$ cat src/rtl/mips_control_decoder.sv
// mips_control_decoder: combinational opcode/funct decode to a 22-bit control word plus sticky illegal flag
module mips_control_decoder #(
  parameter int CW_W = 22
) (
  input  logic            clk,
  input  logic            rst_n,
  input  logic [5:0]      opcode,
  input  logic [5:0]      funct,
  output logic [CW_W-1:0] control_word,
  output logic            illegal_op,
  output logic            illegal_seen
);
  logic [1:0] reg_dst, alu_src_b, wb_sel, hilo_we;
  logic       reg_write, mem_read, mem_write, ill;
  logic [4:0] alu_op;
  logic [2:0] pc_src, mem_mode;
  always_comb begin
    reg_dst   = 2'b00;
    reg_write = 1'b0;
    alu_src_b = 2'b00;
    alu_op    = 5'h00;
    pc_src    = 3'b000;
    mem_read  = 1'b0;
    mem_write = 1'b0;
    mem_mode  = 3'b000;
    wb_sel    = 2'b00;
    hilo_we   = 2'b00;
    ill       = 1'b0;
    case (opcode)
      6'h00: begin
        case (funct)
          6'h00, 6'h02, 6'h03, 6'h04, 6'h06, 6'h07,
          6'h20, 6'h21, 6'h22, 6'h23, 6'h24, 6'h25, 6'h26, 6'h27, 6'h2A, 6'h2B: begin
            reg_dst   = 2'b01;
            reg_write = 1'b1;
          end
          default: ;
        endcase
        case (funct)
          6'h20: alu_op = 5'h00;
          6'h21: alu_op = 5'h01;
          6'h22: alu_op = 5'h02;
          6'h23: alu_op = 5'h03;
          6'h24: alu_op = 5'h04;
          6'h25: alu_op = 5'h05;
          6'h26: alu_op = 5'h06;
          6'h27: alu_op = 5'h07;
          6'h2A: alu_op = 5'h08;
          6'h2B: alu_op = 5'h09;
          6'h00: alu_op = 5'h0A;
          6'h02: alu_op = 5'h0B;
          6'h03: alu_op = 5'h0C;
          6'h04: alu_op = 5'h0D;
          6'h06: alu_op = 5'h0E;
          6'h07: alu_op = 5'h0F;
          6'h08: begin alu_op = 5'h15; pc_src = 3'b111; end
          6'h09: begin
            reg_dst = 2'b01; reg_write = 1'b1; alu_op = 5'h15; pc_src = 3'b111; wb_sel = 2'b10;
          end
          6'h10: begin reg_dst = 2'b01; reg_write = 1'b1; alu_op = 5'h16; wb_sel = 2'b11; end
          6'h12: begin reg_dst = 2'b01; reg_write = 1'b1; alu_op = 5'h17; wb_sel = 2'b11; end
          6'h11: begin alu_op = 5'h15; hilo_we = 2'b01; end
          6'h13: begin alu_op = 5'h15; hilo_we = 2'b10; end
          6'h18: begin alu_op = 5'h11; hilo_we = 2'b11; end
          6'h19: begin alu_op = 5'h12; hilo_we = 2'b11; end
          6'h1A: begin alu_op = 5'h13; hilo_we = 2'b11; end
          6'h1B: begin alu_op = 5'h14; hilo_we = 2'b11; end
          default: ill = 1'b1;
        endcase
      end
      6'h01: begin alu_op = 5'h03; pc_src = 3'b101; end
      6'h02: pc_src = 3'b110;
      6'h03: begin reg_dst = 2'b10; reg_write = 1'b1; pc_src = 3'b110; wb_sel = 2'b10; end
      6'h04: begin alu_op = 5'h03; pc_src = 3'b001; end
      6'h05: begin alu_op = 5'h03; pc_src = 3'b010; end
      6'h06: begin alu_op = 5'h03; pc_src = 3'b011; end
      6'h07: begin alu_op = 5'h03; pc_src = 3'b100; end
      6'h08: begin reg_write = 1'b1; alu_src_b = 2'b01; alu_op = 5'h00; end
      6'h09: begin reg_write = 1'b1; alu_src_b = 2'b01; alu_op = 5'h01; end
      6'h0A: begin reg_write = 1'b1; alu_src_b = 2'b01; alu_op = 5'h08; end
      6'h0B: begin reg_write = 1'b1; alu_src_b = 2'b01; alu_op = 5'h09; end
      6'h0C: begin reg_write = 1'b1; alu_src_b = 2'b10; alu_op = 5'h04; end
      6'h0D: begin reg_write = 1'b1; alu_src_b = 2'b10; alu_op = 5'h05; end
      6'h0E: begin reg_write = 1'b1; alu_src_b = 2'b10; alu_op = 5'h06; end
      6'h0F: begin reg_write = 1'b1; alu_src_b = 2'b10; alu_op = 5'h10; end
      6'h20, 6'h21, 6'h22, 6'h23, 6'h24, 6'h25, 6'h26: begin
        reg_write = 1'b1;
        alu_src_b = 2'b01;
        alu_op    = 5'h01;
        mem_read  = 1'b1;
        wb_sel    = 2'b01;
        mem_mode  = opcode == 6'h20 ? 3'b011 : opcode == 6'h21 ? 3'b001 :
                    opcode == 6'h22 ? 3'b101 : opcode == 6'h24 ? 3'b100 :
                    opcode == 6'h25 ? 3'b010 : opcode == 6'h26 ? 3'b110 : 3'b000;
      end
      6'h28, 6'h29, 6'h2A, 6'h2B, 6'h2E: begin
        alu_src_b = 2'b01;
        alu_op    = 5'h01;
        mem_write = 1'b1;
        mem_mode  = opcode == 6'h28 ? 3'b011 : opcode == 6'h29 ? 3'b001 :
                    opcode == 6'h2A ? 3'b101 : opcode == 6'h2E ? 3'b110 : 3'b000;
      end
      default: ill = 1'b1;
    endcase
  end
  assign illegal_op   = ill;
  assign control_word = ill ? '0 : {reg_dst, reg_write, alu_src_b, alu_op, pc_src,
                                    mem_read, mem_write, mem_mode, wb_sel, hilo_we};
  always_ff @(posedge clk or negedge rst_n)
    if (!rst_n) illegal_seen <= 1'b0;
    else if (ill) illegal_seen <= 1'b1;
endmodule

$ cat config.mk
export PLATFORM = ihp-sg13g2
export DESIGN_NAME = mips_control_decoder
export DESIGN_NICKNAME = d
export VERILOG_FILES = /design/src/rtl/mips_control_decoder.sv
export SDC_FILE = /design/constraint.sdc
export NUM_CORES = 1
export LEC_CHECK = 0
export BUFFER_PORTS_ARGS = -buffer_cell sg13g2_buf_2
export CAP_MARGIN = 15
export CELL_PAD_IN_SITES_DETAIL_PLACEMENT = 1
export CELL_PAD_IN_SITES_GLOBAL_PLACEMENT = 1
export CORE_UTILIZATION = 32
export CTS_CLUSTER_SIZE = 8
export DETAILED_ROUTE_END_ITERATION = 6
export PLACE_DENSITY = 0.84
export SETUP_SLACK_MARGIN = 0.4
export SYNTH_ARGS = -nofsm -noshare
export SYNTH_HDL_FRONTEND = slang
export SYNTH_SLANG_ARGS = --single-unit
$ cat constraint.sdc
create_clock -name clk -period 1.8 [get_ports clk]
set_input_delay 0.54 -clock clk [delete_from_list [all_inputs] [get_ports clk]]
set_output_delay 0.54 -clock clk [all_outputs]
set_load 0.02 [all_outputs]
==> impl_metrics.toml, run 1 <==
[run_status]
status = "did not finish"
haltStage = "global routing"
error_line = "[ERROR DPL-0033] detailed placement checks failed during check placement."

[place]
port_buffers = 37
dp_hpwl_um = 5521
globalplace.congestion = 0.5168
place_ws_ps = -157.7

[logic_synthesis]
syn_area_mm2 = 0.001510
postSynthAreaPerCell_um2 = 9.867
yosysWarnings = 1
synthCells = 153
ys_ff_latch = 1
synthesis.nets = 167
yosysSeqAreaShare = 0.03246
synth_cell_type_count = 29

[global_route]
grt_max_degree = 9
antenna_found_initial = 0

[die]
rows = 17
die_h_um = 103.7
die_w_um = 103.7
ios = 38
start_util = 0.3447

[sta]
crit_endpoint = "illegal_seen$_DFFE_PN0P_/D"
worstEndpointType = "sequential cell input"
Yosys cell counts:
cell      instances  area [µm²]
a21o_1            4       50.80
inv_1            10       54.43
nor4_1            2       21.77
and3_1            1       12.70
or3_1             2       25.40
or2_1             5       45.36
mux2_1            2       36.29
or2_2             1       10.89
o21ai_1          16       145.2
buf_4             5       72.58
nand2b_1          6       54.43
nor2_1           21       152.4
and2_1            3       27.22
and4_1            1       14.52
nor3_1           16       145.2
nand2_1           9       65.32
or4_1             1       14.52
nor2b_1           7       63.50
a221oi_1          5       72.58
nand3_1           3       27.22
nand3b_1          1       12.70
a21oi_1          12       108.9
buf_1             4       29.03
xnor2_1           1       14.52
a22oi_1           8       86.79
dfrbpq_1          1       48.99
nor4_2            1       21.77
buf_8             2       47.17
buf_2             3       27.22
timing repair:
| action | CTS |
|---|---|
| setup buffers | 19 |
| gates resized for setup | 75 |
| hold buffers | 0 |
| endpoints found under the setup margin | 24 |
| pin swaps | 22 |
cell families after synthesis:
group,count (synthesis),share of synthesized area
compound gates,45,0.3076
flops,1,0.03246
simple gates,80,0.4737
mux,2,0.02404
buf+inv,24,0.1527
xor+xnor,1,0.009617
stage by stage:
step	TNS [ps]	cell area, µm²	hold slack (ps)	instances
3_5_place_dp	-2030	2341	300.6	246
4_1_cts	-1237	3157	301.7	265
3_3_place_gp	-737.4	2341	294.4	246
2_1_floorplan	-37.39	1862	353.3	153
==> run 2: changes to the inputs <==
- CELL_PAD_IN_SITES_DETAIL_PLACEMENT: 1 -> not set
- CELL_PAD_IN_SITES_GLOBAL_PLACEMENT: 1 -> not set
- CORE_AREA: not set -> 18 18 109 112
- CORE_UTILIZATION: 32 -> not set
- CTS_CLUSTER_SIZE: 8 -> not set
- DIE_AREA: not set -> 0 0 127 130
- PLACE_DENSITY: 0.84 -> not set
- PLACE_DENSITY_LB_ADDON: not set -> 0.15
- SETUP_SLACK_MARGIN: 0.4 -> not set
- clock period: 1.8 -> 2.34 ns (I/O delays scaled with it)
==> run 2 against run 1 <==
Against the previous run:
- synthesized cell count unchanged
- synthesized area unchanged
- the run now ends clean
==> impl_metrics.toml, run 2 <==
[logic_synthesis]
synth_flop_cell = "dfrbpq_1"
synthCells = 153
synth.most_common_cell = "nor2_1"
synthesis.nets = 167
syn_area_mm2 = 0.001510
postSynthAreaPerCell_um2 = 9.867
yosysWarnings = 1
synth_area_leaders = "nor2_1 (10%), nor3_1 (9.6%), o21ai_1 (9.6%), a21oi_1 (7.2%), a22oi_1 (5.8%)"
yosysSeqAreaShare = 0.03246
synth.largest_area_cell = "nor2_1"
netlist.area_leader.share = 0.1010
synthTopCellsByCount = "nor2_1 (21), nor3_1 (16), o21ai_1 (16)"
synth_cell_type_count = 29
ys_ff_latch = 1

[detailed_routing]
wl_metal2_um = 2748
route.metal4.wl_um = 91
vias = 1228
dr.pass1.iters = 4
drt-wirelength-per-cell_um = 23.05
drtIter0Drc = 63
viasPerCell = 5.685
ant_nets = 0
wirelength_um = 4978
drc = 0
route.metal3.wl_um = 2139

[sta]
fin_crit_sh = 0.9701
finClkSkew_ps = 0
fin_ws_ps = 70.06
fmax_ghz = 0.4405
hold_viol_final = 0
drv_slew = 0
worstMarginPinSlew_ps = 177.4
fanout_violations = 0
finalSetupTns_ps = 0
setup_viol = 0
post-route-min-period_ps = 2270
slew_headroom = 0.9292

[global_route]
antenna_found_initial = 0
grt-ovfl-total = 0
grt_use_total = 0.03980
grt_pass1_vias = 1270
grt_pass1_wl_um = 7725
grt_max_degree = 9

[power]
pg_seq_w = 0.0000208
p_leak_nw = 387.8
powerComb_w = 0.000114
vdd_ir_drop_max_v = 0.0005370
comb_power_share = 0.843
seqPwrFrac = 0.154
p_sw_w = 0.00006664
maxPowerGroup = "combinational logic"
p_int_w = 0.00006808
swShare = 0.4932
power_density_mw_per_mm2 = 67.15

[clock_tree]
clk_latency_ps = 0
cts_hold_buf = 0
path_clk_slew_ps = 0

[final_layout]
antenna_cells = 0
biggestRegsByFlops = "illegal_seen: 1 flops"
finalNonFillerCells = 216
mostFrequentLayoutCell = "buf_2"
layout.nets = 232
post-route-util = 0.2445
largest-register = "illegal_seen"
final_cell_mix = "buf_2 (43), buf_1 (32), nor2_1 (20)"
largest_reg_flops = 1
syn2layout_area_growth_pct = 33.29
drive_gt1_frac = 0.2361
stdcell_area_mm2 = 0.002012

[worst_setup_path]
cpMostUsedCell = "buf_2"
crit_chain = "buf_2, or2_2, nor3_1, buf_2, buf_2, o21ai_1, a221oi_1, buf_2"
rr_startpoint = "illegal_seen"
cp-startpoint = "funct[2]"
reg2reg_slack_ps = 1960
cpMaxStageDelayCell = "or2_2"
cp-start-kind = "input port"
required_ps = 1640
cpPeakStageDelay_ps = 130
path_class = "in2out"
crit_arrival_ps = 1570
crit_family = "buffers and inverters"
worst-path-buf-inv = 4
critPathMaxFanout = 3
cp-end-kind = "output pin"

[run]
drv_cap = 0

[die]
core_area_mm2 = 0.008230
start_util = 0.1834
die_w_um = 127
die_area_mm2 = 0.01651
die_h_um = 130
rows = 24
n_tap_cell = 0
ios = 38

[place]
port_buffers = 37
dp_cells = 215
placed_area_mm2 = 0.001972
globalplace.congestion = 0.4943
dp_hpwl_um = 4258
place_ws_ps = 35.21

[run_status]
status = "finished, final reports clean"

[hold_path]
worst_hold_startpoint = "illegal_seen"
worstHoldPathType = "reg2reg"
run 2: cell type report:
cell class                 instances  area (µm²)
multi-input combinational        128        1257
timing repair buffer              77       651.4
sequential                         1       48.99
fill                             639        6218
inverter                          10       54.43
run 2: what timing repair did:
item | in CTS | in global routing
hold endpoints to repair | 0 | 0
gates resized for setup | 0 | 7
setup buffers | 0 | 2
setup endpoints to repair | 0 | 8
run 2: path summary, 6_finish.rpt:
check	end	cells after the start
min reg2reg	illegal_seen	1
min	illegal_seen	1
max in group asynchronous	illegal_seen	1
max	control_word[11]	8
min in group asynchronous	illegal_seen	1
max reg2reg	illegal_seen	1
run 2: cells by family after synthesis:
group                     count (synthesis)  synth area share
muxes                                     2           0.02404
buffers and inverters                    24            0.1527
and+or+nand+nor                          80            0.4737
DFF                                       1           0.03246
xor gates and xnor gates                  1          0.009617
AOI/OAI and AO/OA                        45            0.3076
run 2: layer usage:
layer   vias up  global-route usage  share of wire
Metal5        -                   0              0
Metal4        0                   0          0.018
Metal3       19             0.05983           0.43
Metal2      540              0.1039           0.55
Metal1      669                   -              -
run 2: metrics by stage:
step	hold slack, ps	total power (W)
global placement	300.6	0.0001361
floorplan	353.3	0.00009472
CTS	298.4	0.0001344
detailed placement	297.6	0.0001339
finish	295.0	0.0001351
global route	306.3	0.0001487
run 2: power by group through the flow:
stage                     clock [W]  combinational, W  sequential [W]
after global placement            0          0.000115       0.0000208
after floorplan                   0         0.0000739       0.0000208
after detailed placement          0          0.000113       0.0000208
after CTS                         0          0.000114       0.0000208
after global routing              0          0.000128       0.0000208
(Power assumes the default switching activity.)
==> run 3: changes to the inputs <==
- GPL_TIMING_DRIVEN: not set -> 0
==> run 3 against run 2 <==
Against the previous run:
- via count grew 5.9%
- sequential share of layout area shrank 0.58 points
- total power grew 39%
- wire length grew 11%
- core utilization grew 7.6 points
- design area grew 31%
- flip-flop and latch count is the same
- setup slack lost 25 ps
==> impl_metrics.toml, run 3 (synthesized netlist as in run 2, its figures left out) <==
[detailed_routing]
drc = 0
dr.pass1.iters = 4
viasPerCell = 5.834
route.metal4.wl_um = 126
wl_metal2_um = 3127
wirelength_um = 5505
ant_nets = 0
route.metal3.wl_um = 2250
vias = 1301
drtIter0Drc = 78
drt-wirelength-per-cell_um = 24.69

[power]
powerComb_w = 0.000167
comb_power_share = 0.888
maxPowerGroup = "combinational logic"
vdd_ir_drop_max_v = 0.0009651
p_int_w = 0.0001111
p_leak_nw = 370.1
seqPwrFrac = 0.111
p_sw_w = 0.00007666
swShare = 0.4075
p_total_w = 0.0001881
power_density_mw_per_mm2 = 71.31
pg_seq_w = 0.0000208

[place]
globalplace.congestion = 0.4902
dp_cells = 199
placed_area_mm2 = 0.001905
port_buffers = 34
dp_hpwl_um = 4312

[sta]
finClkSkew_ps = 0
fin_crit_sh = 0.9809
hold_viol_final = 0
setup_viol = 0
slew_headroom = 0.9238
rsz0062_at_grt = "yes"
fmax_ghz = 0.4357
fanout_violations = 0
post-route-min-period_ps = 2295
drv_slew = 0
worstMarginPinSlew_ps = 191.1

[die]
ios = 38
start_util = 0.1834
core_area_mm2 = 0.008230
rows = 24
n_tap_cell = 0
die_area_mm2 = 0.01651
die_w_um = 127
die_h_um = 130

[final_layout]
layout.nets = 239
finalNonFillerCells = 223
largest-register = "illegal_seen"
final_cell_mix = "buf_2 (33), buf_1 (26), nor2_1 (18)"
post-route-util = 0.3205
largest_reg_flops = 1
biggestRegsByFlops = "illegal_seen: 1 flops"
syn2layout_area_growth_pct = 74.76
mostFrequentLayoutCell = "buf_2"
drive_gt1_frac = 0.3498
antenna_cells = 0
stdcell_area_mm2 = 0.002638

[run]
drv_cap = 0

[global_route]
antenna_found_initial = 0
grt_use_total = 0.04115
grt_pass1_wl_um = 8056
grt-ovfl-total = 0
grt_max_degree = 9
grt_pass1_vias = 1301

[run_status]
status = "finished, final reports clean"

[clock_tree]
cts_hold_buf = 0
path_clk_slew_ps = 0
clk_latency_ps = 0

[hold_path]
worstHoldPathType = "reg2reg"

[worst_setup_path]
cp-end-kind = "output pin"
cp-start-kind = "input port"
path_class = "in2out"
critPathMaxFanout = 6
crit_arrival_ps = 1590
required_ps = 1640
reg2reg_slack_ps = 1960
## run 3: cell types whose count changed in the layout (fill, tap and decap cells not counted), sizes merged
cell | before | now
buf | 77 | 84
## run 3: final cells by class
class | count | area [µm²]
fillers | 574 | 5592
multi-input cells | 128 | 1321
plain buffers | 12 | 248.6
flip-flops and latches | 1 | 48.99
inverters | 10 | 58.06
repair buffers | 72 | 961.6
## run 3: path summary, 6_finish.rpt
| path | startpoint | endpoint | depth (start not counted) |
|---|---|---|---|
| worst max register to register | illegal_seen | illegal_seen | 1 |
| worst max-delay path | funct[5] | control_word[19] | 9 |
| worst min register to register | illegal_seen | illegal_seen | 1 |
| min in group asynchronous | rst_n | illegal_seen | 1 |
| max in group asynchronous | rst_n | illegal_seen | 1 |
| worst min-delay path | illegal_seen | illegal_seen | 1 |
## run 3: stage by stage
step	hold WS (ps)	setup slack, ps	TNS (ps)
6_report	292.9	44.73	0
5_1_grt	307.3	-33.48	-88.95
4_1_cts	298.4	-2.472	-3.329
3_5_place_dp	297.6	-219.8	-1797
3_3_place_gp	296.7	-118.6	-482.4
2_1_floorplan	353.3	134.6	0
## run 3: what timing repair did
action                     in CTS  in global routing
setup buffers                   9                 17
setup endpoints to repair      13                 12
pin swaps                       7                 16
gates resized for setup        35                 33
## run 3: power by group through the flow
stage	logic [W]	registers, W	clock network, W
detailed placement	0.000114	0.0000208	0
global route	0.000180	0.0000208	0
global placement	0.000111	0.0000208	0
floorplan	0.0000739	0.0000208	0
CTS	0.000132	0.0000208	0
## run 3: metal layers
metal	track usage	vias to the layer above	share of wire
Metal2	0.1076	588	0.57
Metal4	0	0	0.023
Metal1	-	682	-
Metal3	0.06179	31	0.41
Metal5	0	-	0
## run 3: critical path, stage by stage
cell	delay [ps]
buf_16	60
buf_16	70
or2_2	170
buf_8	90
nor2_2	50
a221oi_1	70
o21ai_1	140
a21o_1	160
buf_8	90
==> run 4: changes to the inputs <==
- CELL_PAD_IN_SITES_DETAIL_PLACEMENT: not set -> 1
- CELL_PAD_IN_SITES_GLOBAL_PLACEMENT: not set -> 1
- CTS_CLUSTER_DIAMETER: not set -> 100
==> run 4 against run 3 <==
Against the previous run:
- wire length grew 8.9%
- critical endpoint is now control_word[12]
- die area is the same
- worst hold slack gained 12 ps
==> impl_metrics.toml, run 4 (synthesized netlist as in run 2, its figures left out) <==
[power]
pg_seq_w = 0.0000208
powerComb_w = 0.000159
maxPowerGroup = "combinational logic"
p_sw_w = 0.00007894
p_total_w = 0.0001805
p_int_w = 0.0001012
power_density_mw_per_mm2 = 71.79
seqPwrFrac = 0.115
swShare = 0.4373
p_leak_nw = 351.6
vdd_ir_drop_max_v = 0.0002793
comb_power_share = 0.883

[worst_setup_path]
reg2reg_depth = 1
cpMostUsedCell = "buf_8"
cpPeakStageDelay_ps = 190
path_class = "in2out"
cp-start-kind = "input port"
critPathMaxFanout = 8
cpMaxStageDelayCell = "a221oi_1"
cp-end-kind = "output pin"
crit_arrival_ps = 1610
required_ps = 1640
crit_chain = "buf_2, buf_8, buf_8, nor2b_2, nand2_2, a221oi_1, nor3_2, or3_1, buf_8"

[run]
drv_cap = 0

[global_route]
grt_use_total = 0.04558
grt_max_degree = 9
grt_pass1_vias = 1349
grt_pass1_wl_um = 8892
antenna_found_initial = 0
grt-ovfl-total = 0

[clock_tree]
path_clk_slew_ps = 0
clk_latency_ps = 0

[sta]
fmax_ghz = 0.4321
post-route-min-period_ps = 2314
finalSetupTns_ps = 0
drv_slew = 0
finClkSkew_ps = 0
hold_viol_final = 0
fanout_violations = 0
worstMarginPinSlew_ps = 197.2
fin_crit_sh = 0.9891
rsz0062_at_grt = "yes"
fin_ws_ps = 25.62
slew_headroom = 0.9213
setup_viol = 0

[detailed_routing]
drt-wirelength-per-cell_um = 25.95
drc = 0
drtIter0Drc = 77
vias = 1318
dr.pass1.iters = 4
route.metal3.wl_um = 2375
wl_metal2_um = 3570
viasPerCell = 5.706
wirelength_um = 5994
route.metal4.wl_um = 49
ant_nets = 0

[place]
globalplace.congestion = 0.4853
dp_hpwl_um = 4658
port_buffers = 34
place_ws_ps = -258.1
dp_cells = 199

[die]
ios = 38
start_util = 0.1834
n_tap_cell = 0
die_h_um = 130
core_area_mm2 = 0.008230
die_w_um = 127
rows = 24
die_area_mm2 = 0.01651

[final_layout]
biggestRegsByFlops = "illegal_seen: 1 flops"
n_fill_cell = 658
largest_reg_flops = 1
syn2layout_area_growth_pct = 66.59
drive_gt1_frac = 0.3117
layout.nets = 247
largest-register = "illegal_seen"
finalNonFillerCells = 231
antenna_cells = 0
post-route-util = 0.3056
seq_area_um2 = 48.99
final_cell_mix = "buf_1 (38), buf_2 (33), nor2_1 (18)"
mostFrequentLayoutCell = "buf_1"
multi_input_area_mm2 = 0.001301

[run_status]
status = "finished, final reports clean"

[hold_path]
worstHoldPathType = "reg2reg"
hold_depth = 1
-- run 4: cell types whose count changed in the layout (fill, tap and decap cells not counted), sizes merged --
cell  delta
buf      +8
-- run 4: path summary, 6_finish.rpt --
| kind | startpoint | to | slack [ps] |
|---|---|---|---|
| setup / recovery | funct[4] | control_word[12] | 30 |
| max in group asynchronous | rst_n | illegal_seen | 1460 |
| hold / removal | illegal_seen | illegal_seen | 300 |
| min in group asynchronous | rst_n | illegal_seen | 860 |
| hold reg to reg | illegal_seen | illegal_seen | 300 |
| setup reg to reg | illegal_seen | illegal_seen | 1950 |
-- run 4: layout make-up --
cell class | instances | share of cell area
inverter | 10 | 0.02453
timing repair buffer | 81 | 0.3665
sequential | 1 | 0.01948
buffer | 11 | 0.07215
multi-input combinational | 128 | 0.5173
-- run 4: metrics by stage --
step | area [µm²] | hold slack [ps]
final | 2515 | 304.8
after floorplan | 1510 | 353.3
after global placement | 1818 | 295.5
after global routing | 2515 | 322.2
after detailed placement | 1905 | 301.0
after CTS | 2223 | 302.1
-- run 4: power by group through the flow --
stage | Combinational, W | Sequential (W) | Clock [W]
global placement | 0.000109 | 0.0000208 | 0
CTS | 0.000137 | 0.0000208 | 0
floorplan | 0.0000739 | 0.0000208 | 0
detailed placement | 0.000116 | 0.0000208 | 0
global route | 0.000172 | 0.0000208 | 0
-- run 4: routing by layer --
metal	track usage	up-vias	part of all wire
Metal5	0	-	0
Metal1	-	696	-
Metal3	0.06528	12	0.40
Metal2	0.1232	610	0.60
Metal4	0	0	0.0082
-- run 4: timing repair --
item | 4_1_cts | 5_1_grt
pin swaps | 12 | 19
hold endpoints to repair | 0 | 0
setup buffers | 21 | 14
resized for setup | 29 | 26
setup endpoints to repair | 16 | 13
hold buffers | 0 | 0
-- run 4: worst max-delay path, delay by kind of cell --
kind | cells | cell delay (ps)
AND/OR/NAND/NOR | 4 | 380
buffers and inverters | 4 | 340
AO/OA/AOI/OAI | 1 | 190
